===== config.mk =====
export PLATFORM = asap7
export DESIGN_NAME = crossbar_arb
export DESIGN_NICKNAME = d
export VERILOG_FILES = /design/src/rtl/crossbar_pkg.sv /design/src/rtl/xbar_arbiter.sv /design/src/rtl/crossbar_arb.sv
export SDC_FILE = /design/constraint.sdc
export NUM_CORES = 2
export LEC_CHECK = 0
export CORE_MARGIN = 1
export CORE_UTILIZATION = 60
export CORNER = BC
export CTS_BUF_LIST = BUFx4_ASAP7_75t_R BUFx8_ASAP7_75t_R BUFx16f_ASAP7_75t_R
export DETAILED_ROUTE_END_ITERATION = 12
export DONT_BUFFER_PORTS = 1
export GPL_TIMING_DRIVEN = 0
export PLACE_DENSITY = 0.84
export SLEW_MARGIN = 30
export SYNTH_ARGS = -nofsm -noshare
export SYNTH_HDL_FRONTEND = slang
export SYNTH_SLANG_ARGS = --single-unit

===== constraint.sdc =====
# times in ps, capacitances in fF
create_clock -name clk -period 3150 [get_ports clk]
set_clock_uncertainty 10 [all_clocks]
set_input_delay 157.5 -clock clk [delete_from_list [all_inputs] [get_ports clk]]
set_output_delay 157.5 -clock clk [all_outputs]
set_load 10 [all_outputs]

===== src/rtl/crossbar_pkg.sv =====
// Shared types and constants for the parametrised master/slave crossbar.
package crossbar_pkg;

  typedef enum logic [1:0] {
    IDLE      = 2'd0,
    WAIT_ACK  = 2'd1,
    WAIT_RESP = 2'd2
  } slave_state_e;

  localparam int ARB_RR    = 0;
  localparam int ARB_FIXED = 1;

endpackage


===== src/rtl/xbar_arbiter.sv =====
// Per-slave arbiter: round-robin after the last winner, or fixed lowest-index priority.
module xbar_arbiter
  import crossbar_pkg::*;
#(
  parameter int N    = 4,
  parameter int MODE = ARB_RR,
  localparam int IDX_W = (N > 1) ? $clog2(N) : 1
) (
  input  logic             clk,
  input  logic             rst,
  input  logic [N-1:0]     req,
  input  logic             advance,
  output logic [IDX_W-1:0] gnt_idx,
  output logic             gnt_valid
);

  logic [IDX_W-1:0] rr_last_q, rr_last_d;

  // Scan from the lowest priority down so the highest-priority candidate is the last to stick.
  always_comb begin
    gnt_valid = 1'b0;
    gnt_idx   = '0;
    if (MODE == ARB_FIXED) begin
      for (int k = N - 1; k >= 0; k--) begin
        if (req[k]) begin
          gnt_valid = 1'b1;
          gnt_idx   = IDX_W'(k);
        end
      end
    end else begin
      for (int k = N; k >= 1; k--) begin
        if (req[(int'(rr_last_q) + k) % N]) begin
          gnt_valid = 1'b1;
          gnt_idx   = IDX_W'((int'(rr_last_q) + k) % N);
        end
      end
    end
  end

  assign rr_last_d = advance ? gnt_idx : rr_last_q;

  always_ff @(posedge clk or posedge rst) begin
    if (rst) rr_last_q <= IDX_W'(N - 1);
    else     rr_last_q <= rr_last_d;
  end

endmodule


===== src/rtl/crossbar_arb.sv =====
// MASTERS x SLAVES crossbar: one request cell per master, one arbiter and
// single-outstanding FSM per slave, decode errors and response timeout.
module crossbar_arb
  import crossbar_pkg::*;
#(
  parameter int MASTERS  = 4,
  parameter int SLAVES   = 4,
  parameter int ADDR_W   = 32,
  parameter int DATA_W   = 32,
  parameter int ARB_MODE = ARB_RR,
  parameter int TIMEOUT  = 255,
  localparam int SEL_W   = $clog2(SLAVES),
  localparam int SA_W    = ADDR_W - SEL_W
) (
  input  logic                       clk,
  input  logic                       rst,
  input  logic [MASTERS-1:0]         m_req,
  input  logic [MASTERS-1:0]         m_cmd,
  input  logic [MASTERS*ADDR_W-1:0]  m_addr,
  input  logic [MASTERS*DATA_W-1:0]  m_wdata,
  output logic [MASTERS-1:0]         m_gnt,
  output logic [MASTERS-1:0]         m_ack,
  output logic [MASTERS-1:0]         m_resp,
  output logic [MASTERS*DATA_W-1:0]  m_rdata,
  output logic [MASTERS-1:0]         m_err,
  output logic [SLAVES-1:0]          s_req,
  output logic [SLAVES-1:0]          s_cmd,
  output logic [SLAVES*SA_W-1:0]     s_addr,
  output logic [SLAVES*DATA_W-1:0]   s_wdata,
  input  logic [SLAVES-1:0]          s_ack,
  input  logic [SLAVES-1:0]          s_resp,
  input  logic [SLAVES*DATA_W-1:0]   s_rdata
);

  localparam int MIDX_W = $clog2(MASTERS);
  localparam int TMO_W  = (TIMEOUT > 1) ? $clog2(TIMEOUT) : 1;

  logic [MASTERS-1:0]        busy_q, busy_d, valid_q, valid_d, cmd_q, cmd_d;
  logic [SEL_W-1:0]          sel_q   [MASTERS];
  logic [SEL_W-1:0]          sel_d   [MASTERS];
  logic [SA_W-1:0]           addr_q  [MASTERS];
  logic [SA_W-1:0]           addr_d  [MASTERS];
  logic [DATA_W-1:0]         wdata_q [MASTERS];
  logic [DATA_W-1:0]         wdata_d [MASTERS];
  logic [MASTERS-1:0]        m_ack_q, m_ack_d, m_resp_q, m_resp_d, m_err_q, m_err_d;
  logic [MASTERS*DATA_W-1:0] m_rdata_q, m_rdata_d;

  slave_state_e              state_q [SLAVES];
  slave_state_e              state_d [SLAVES];
  logic [MIDX_W-1:0]         owner_q [SLAVES];
  logic [MIDX_W-1:0]         owner_d [SLAVES];
  logic [TMO_W-1:0]          tmo_q   [SLAVES];
  logic [TMO_W-1:0]          tmo_d   [SLAVES];
  logic [SLAVES-1:0]         s_req_q, s_req_d, s_cmd_q, s_cmd_d;
  logic [SLAVES*SA_W-1:0]    s_addr_q, s_addr_d;
  logic [SLAVES*DATA_W-1:0]  s_wdata_q, s_wdata_d;

  logic [SEL_W-1:0]          m_sel     [MASTERS];
  logic [MASTERS-1:0]        m_dec_err;
  logic [MASTERS-1:0]        arb_req   [SLAVES];
  logic [MIDX_W-1:0]         arb_idx   [SLAVES];
  logic [SLAVES-1:0]         arb_valid, arb_adv, tmo_hit;

  assign m_gnt = m_req & ~busy_q;

  genvar gi, gj;
  generate
    for (gi = 0; gi < MASTERS; gi++) begin : g_dec
      assign m_sel[gi]     = m_addr[gi*ADDR_W + ADDR_W - 1 -: SEL_W];
      assign m_dec_err[gi] = 32'(m_sel[gi]) >= SLAVES;
    end
    for (gi = 0; gi < SLAVES; gi++) begin : g_slv
      for (gj = 0; gj < MASTERS; gj++) begin : g_req
        assign arb_req[gi][gj] = valid_q[gj] && (sel_q[gj] == SEL_W'(gi));
      end
      assign tmo_hit[gi] = (TIMEOUT != 0) && (tmo_q[gi] == TMO_W'(TIMEOUT - 1));
      xbar_arbiter #(.N(MASTERS), .MODE(ARB_MODE)) u_arb (
        .clk       (clk),
        .rst       (rst),
        .req       (arb_req[gi]),
        .advance   (arb_adv[gi]),
        .gnt_idx   (arb_idx[gi]),
        .gnt_valid (arb_valid[gi])
      );
    end
  endgenerate

  always_comb begin
    busy_d = busy_q;  valid_d = valid_q;  cmd_d = cmd_q;
    sel_d  = sel_q;   addr_d  = addr_q;   wdata_d = wdata_q;
    m_ack_d = '0;  m_resp_d = '0;  m_err_d = '0;  m_rdata_d = m_rdata_q;
    state_d = state_q;  owner_d = owner_q;  tmo_d = tmo_q;
    s_req_d = '0;  s_cmd_d = s_cmd_q;  s_addr_d = s_addr_q;  s_wdata_d = s_wdata_q;
    arb_adv = '0;

    // Undecoded addresses complete immediately and never occupy a cell.
    for (int i = 0; i < MASTERS; i++) begin
      if (m_gnt[i]) begin
        if (m_dec_err[i]) begin
          m_ack_d[i] = 1'b1;
          m_err_d[i] = 1'b1;
          if (!m_cmd[i]) begin
            m_resp_d[i] = 1'b1;
            m_rdata_d[i*DATA_W +: DATA_W] = '0;
          end
        end else begin
          busy_d[i]  = 1'b1;
          valid_d[i] = 1'b1;
          cmd_d[i]   = m_cmd[i];
          sel_d[i]   = m_sel[i];
          addr_d[i]  = m_addr[i*ADDR_W +: SA_W];
          wdata_d[i] = m_wdata[i*DATA_W +: DATA_W];
        end
      end
    end

    for (int s = 0; s < SLAVES; s++) begin
      case (state_q[s])
        IDLE: begin
          if (arb_valid[s]) begin
            arb_adv[s]  = 1'b1;
            s_req_d[s]  = 1'b1;
            s_cmd_d[s]  = cmd_q[arb_idx[s]];
            s_addr_d[s*SA_W +: SA_W]      = addr_q[arb_idx[s]];
            s_wdata_d[s*DATA_W +: DATA_W] = wdata_q[arb_idx[s]];
            valid_d[arb_idx[s]] = 1'b0;
            owner_d[s] = arb_idx[s];
            tmo_d[s]   = '0;
            state_d[s] = WAIT_ACK;
          end
        end
        WAIT_ACK: begin
          if (s_ack[s]) begin
            m_ack_d[owner_q[s]] = 1'b1;
            tmo_d[s] = '0;
            if (s_cmd_q[s]) begin
              busy_d[owner_q[s]] = 1'b0;
              state_d[s] = IDLE;
            end else begin
              state_d[s] = WAIT_RESP;
            end
          end else if (tmo_hit[s]) begin
            m_ack_d[owner_q[s]] = 1'b1;
            m_err_d[owner_q[s]] = 1'b1;
            if (!s_cmd_q[s]) begin
              m_resp_d[owner_q[s]] = 1'b1;
              m_rdata_d[int'(owner_q[s])*DATA_W +: DATA_W] = '0;
            end
            busy_d[owner_q[s]] = 1'b0;
            state_d[s] = IDLE;
          end else begin
            tmo_d[s] = tmo_q[s] + TMO_W'(1);
          end
        end
        WAIT_RESP: begin
          if (s_resp[s] || tmo_hit[s]) begin
            m_resp_d[owner_q[s]] = 1'b1;
            m_err_d[owner_q[s]]  = !s_resp[s];
            m_rdata_d[int'(owner_q[s])*DATA_W +: DATA_W] =
              s_resp[s] ? s_rdata[s*DATA_W +: DATA_W] : '0;
            busy_d[owner_q[s]] = 1'b0;
            state_d[s] = IDLE;
          end else begin
            tmo_d[s] = tmo_q[s] + TMO_W'(1);
          end
        end
        default: state_d[s] = IDLE;
      endcase
    end
  end

  always_ff @(posedge clk or posedge rst) begin
    if (rst) begin
      busy_q <= '0;  valid_q <= '0;  cmd_q <= '0;
      for (int i = 0; i < MASTERS; i++) begin
        sel_q[i]   <= '0;
        addr_q[i]  <= '0;
        wdata_q[i] <= '0;
      end
      m_ack_q <= '0;  m_resp_q <= '0;  m_err_q <= '0;  m_rdata_q <= '0;
      for (int s = 0; s < SLAVES; s++) begin
        state_q[s] <= IDLE;
        owner_q[s] <= '0;
        tmo_q[s]   <= '0;
      end
      s_req_q <= '0;  s_cmd_q <= '0;  s_addr_q <= '0;  s_wdata_q <= '0;
    end else begin
      busy_q <= busy_d;  valid_q <= valid_d;  cmd_q <= cmd_d;
      sel_q  <= sel_d;   addr_q  <= addr_d;   wdata_q <= wdata_d;
      m_ack_q <= m_ack_d;  m_resp_q <= m_resp_d;  m_err_q <= m_err_d;  m_rdata_q <= m_rdata_d;
      state_q <= state_d;  owner_q <= owner_d;  tmo_q <= tmo_d;
      s_req_q <= s_req_d;  s_cmd_q <= s_cmd_d;  s_addr_q <= s_addr_d;  s_wdata_q <= s_wdata_d;
    end
  end

  assign m_ack   = m_ack_q;
  assign m_resp  = m_resp_q;
  assign m_err   = m_err_q;
  assign m_rdata = m_rdata_q;
  assign s_req   = s_req_q;
  assign s_cmd   = s_cmd_q;
  assign s_addr  = s_addr_q;
  assign s_wdata = s_wdata_q;

endmodule

Word level (Yosys, flattened, before mapping)
Index checks and enable logic that the tools add are counted.
- register bits: 720
- input port bits: 402
- output and inout port bits: 400
- logic and storage cells: 585
- add/sub/neg operators: 24
- magnitude comparators: 36
- equal/unequal tests: 44
- shift operators: 12
- mux-type cells: 298
- bitwise logic cells: 48
- reduce and logical (&&, ||, !) cells: 72
- operator list (cell ; count):
    $mux W128 ; 16
    $bwmux W128 ; 8
    $pmux W128 S2 ; 4
    $shift A32 B33 Y128 const A ; 4
    $shiftx A32 B33 Y128 ; 4
    $shiftx A32 B33 Y128 const A ; 4
    $mux W32 ; 12
    $bmux W32 S2 ; 4
    $mux W4 ; 63
    $bmux W30 S2 ; 4
    $mux W30 ; 8
    $neg A7 Y33 ; 4
    $mux W8 ; 16
    $pmux W4 S2 ; 12
    $pmux W8 S3 ; 4
    $mux W1 ; 76
    $mux W2 ; 36
    $lt A3 B4 Y1 const B ; 16
    $and A4 B4 Y4 ; 10
    $bmux W1 S2 ; 20
    $not A4 Y4 ; 9
    $or A4 B4 Y4 ; 9
    $add A8 B1 Y8 const B ; 4
    $eq A8 B8 Y1 const B ; 4
    24 further kinds ; 183

Longest topological paths before layout
- depth in word-level cells: 27
- gate-level depth with buffers: 11
- mapped depth without buffers: 8

Hierarchy
From an unflattened synthesis, not the netlist that was laid out.
- cell total of the unflattened synthesis: 5372
- area total of the unflattened synthesis: 701.444 µm²
- modules (own cells, without submodules) (module ; times used ; cells each ; area each (µm²) ; sequential area each (µm²)):
    crossbar_arb ; 1 ; 5288 ; 691.588 ; 269.905
    xbar_arbiter ; 4 ; 21 ; 2.464 ; 0.758

Worst setup path after synthesis
Ideal clock, no wire load.
- path kind: input-to-output
- start: input port m_req[3]
- end: output port m_gnt[3]
- arrival: 253.4 ps
- data required time: 2982.5 ps
- slack: 2729.1 ps
- cell stages on the path: 4
- path buffers: 2
- cell sequence: NAND2x1 BUFx2 BUFx2 INVx1
- word-level cells in the longest chain between the ends: 1
- ends and longest elaborated chain (what ; RTL line ; RTL):
    start: declaration ; crossbar_arb.sv:17 ; input logic [MASTERS-1:0] m_req,
    $and A4 B4 Y4 ; crossbar_arb.sv:64 ; assign m_gnt = m_req & ~busy_q;
    end: declaration ; crossbar_arb.sv:21 ; output logic [MASTERS-1:0] m_gnt,
No other way between the ends.

Worst setup path in the final report
Ends and elaborated chain as after synthesis.

==> impl_metrics.toml <==
[status]
status = "finished clean"

[timing]
hold_violations = 0
maxClockFrequency_ghz = 2.039
whs_ps = 28.76
fin_crit_ps = 490.5
tns_ps = 0
finalMaxSlewViolations = 0
slew_headroom = 0.6140
setup_viol = 0
rsz0062_at_grt = "no"
tightest_slew_ps = 123.5
fin_crit_sh = 0.1557

[yosys]
syn_area_per_cell_um2 = 0.1352
async_flop_share = 1.000
synthAdderAreaFrac = 0
synth_seq_cells = 720
synthSimpleGateAreaFrac = 0.2315
synth_xor_area_frac = 0.002698
synth_compound_area_frac = 0.2628
synthDistinctLibCells = 42
synth_comb_area_leader = "compound AO/OA/AOI/OAI gates"
synthCells = 4838
synth_warnings = 1
ys_seq_area_frac = 0.4174
ys.flop_type = "DFFASRHQNx1"
netlist_area_um2 = 653.9

[global_route]
grt_overflow_total = 0
m2_usage = 0.4485
grt_use_m4 = 0.1540
grt_pass1_vias = 47700
grt_busiest_layer = "M2"
grt_max_degree = 45
grt_pass1_wl_um = 33320
grt.m3_usage = 0.4238
grt_usage = 0.2298

[cells_and_area]
most-common-layout-cells = "DFFASRHQNx1 (720), TIEHIx1 (720), INVx1 (528)"
n_antenna_cell = 0
fin_nets = 6021
post_route_cells_drive_above_1_share = 0.2847
area_growth_pct = 9.577
nFillCells = 5523

[power_and_ir_drop]
ir_drop_mv = 1.389
swShare = 0.5090
powerDensity_nw_per_um2 = 3915
p_leak_uw = 0.3878
sequentialPowerShare = 0.265
p_sw_uw = 1428
power.internal_uw = 1377
clock_power_share = 0.092
combPwrFrac = 0.643

[floorplan]
ios = 802
rows = 121
core_um2 = 1076
die-height_um = 35.01
initial_utilization = 0.6076
die_area_um2 = 1226
die_w_um = 35.01

[clocking]
numCtsBuffers = 40
cts_max_path_buffers = 3
root_buffer = "BUFx8"
clk_latency_ps = 83
htree_levels = 2
cts_tree = "built"
cts_sinks = 720
holdBufCountCts = 0
cts_setup_buffers = 0
cts_resized = 0
cts.clk_slew.worst_paths_ps = 15

[route]
vias_per_cell = 9.714
wl_per_cell_um = 4.125
num_vias = 57810
dr_wl_m3_um = 10530
route.m4.wl_um = 5968
first_pass_iters = 4
wirelength_um = 24550
drc_errors = 0
drtAntennaViolNets = 0
wl_m2_um = 5545
drtIter0Drc = 2507

[worst_setup_path]
cp_max_fo = 10
reg2reg_slack_ps = 2797
reg2regPathDepth = 8
reg2reg_from = "sel_q[5]"
end_kind = "output port"
r2r-end = "s_wdata[78]"
arrival_ps = 323
startpoint_type = "primary input"
cp.required_ps = 2983
crit_type = "primary input to output port"

[worst_hold_path]
min_path_cells = 1
hold_path.startpoint = "s_wdata[45]"
whs_endpoint = "s_wdata[45]"
worst_hold_path_type = "flop to flop"

[placed_design]
dpl.hpwl_um = 18870
port_buffers = 0
gp_congestion = 0.6809

[run]
cap_violations = 0
-- power groups by stage --
stage / combinational [µW] / clock, µW / sequential [µW]
floorplan: 1500 / 0 / 742
global placement: 1730 / 0 / 780
detailed placement: 1760 / 0 / 744
CTS: 1760 / 255 / 737
global route: 1820 / 265 / 747
finish: 1800 / 259 / 742
-- worst max-delay path by stage --
stage / startpoint / to / slack (ps) / depth (start not counted)
after global placement: rst / g_slv[0].u_arb.rr_last_q[1] / 606 / 1
final: m_req[3] / m_gnt[3] / 2659 / 4
after global routing: m_req[0] / m_gnt[0] / 2662 / 3
after floorplan: rst / g_slv[0].u_arb.rr_last_q[0] / 1123 / 1
after CTS: m_req[0] / m_gnt[0] / 2669 / 3
after detailed placement: m_req[0] / m_gnt[0] / 2669 / 3
-- critical path, cell delays in order --
cell and delay (ps):
NAND2x1 30, BUFx2 45, BUFx2 36, INVx1 39
-- cell usage after synthesis, types with 29 or more instances --
library cell,instances,area share
AOI22x1,113,0.025
OR3x1,451,0.060
AO22x1,36,0.0072
NAND2x1,394,0.053
NOR2x1,40,0.0054
INVx1,529,0.035
OR2x2,59,0.0079
DFFASRHQNx1,720,0.42
AO221x1,119,0.027
AO32x1,208,0.037
AO222x2,103,0.028
AND2x2,472,0.063
BUFx3,29,0.0039
AND3x1,220,0.029
BUFx2,397,0.044
AO21x1,198,0.026
OAI21x1,42,0.0075
OA211x2,95,0.017
OA21x2,324,0.051
AOI21x1,170,0.030
-- metal layers --
metal  part of all wire  vias to the layer above
M1                    -                    17920
M2                 0.23                    29490
M3                 0.43                     8527
M4                 0.24                     1733
M5                0.096                      130
M6               0.0041                       12
M7               0.0020                        -
-- per-stage QoR --
step / instances / total power, µW / setup slack (ps) / area, µm² / util
2_1_floorplan: 5557 / 2243 / 1123 / 685.3 / -
3_3_place_gp: 5860 / 2514 / 605.8 / 694.2 / 0.6450
3_5_place_dp: 5880 / 2501 / 2669 / 700.6 / 0.6510
4_1_cts: 5951 / 2753 / 2669 / 716.5 / 0.6658
5_1_grt: 5951 / 2834 / 2662 / 716.5 / 0.6658
6_report: 5951 / 2805 / 2659 / 716.5 / 0.6658
-- logic make-up (layout without fill, tap and decap cells) --
family,after synthesis,after routing
simple gates,1703,1703
xor+xnor,11,11
compound gates,1438,1438
buf+inv,965,1056
flops,720,720
other cells,1,720
-- final cells by class --
type	instances	area, µm²	share of cell area
well taps	303	8.835	0.01233
repair buffers	20	6.415	0.008954
clock inverters	17	1.779	0.002483
tie cells	720	31.49	0.04395
inverters	530	23.23	0.03242
multi-input cells	3152	325.0	0.4535
clock buffers	54	14.11	0.01970
flip-flops and latches	720	272.9	0.3809
plain buffers	435	32.73	0.04568
-- state kept, by name, summed over array words and instances, names as in the netlist, 8 cells and up --
register               count
state_q                    8
m_rdata                  128
owner_q                    8
sel_q                      8
s_wdata                  128
wdata_q                  128
s_addr                   120
g_slv.u_arb.rr_last_q      8
addr_q                   120
tmo_q                     32
(Power assumes the default switching activity.)
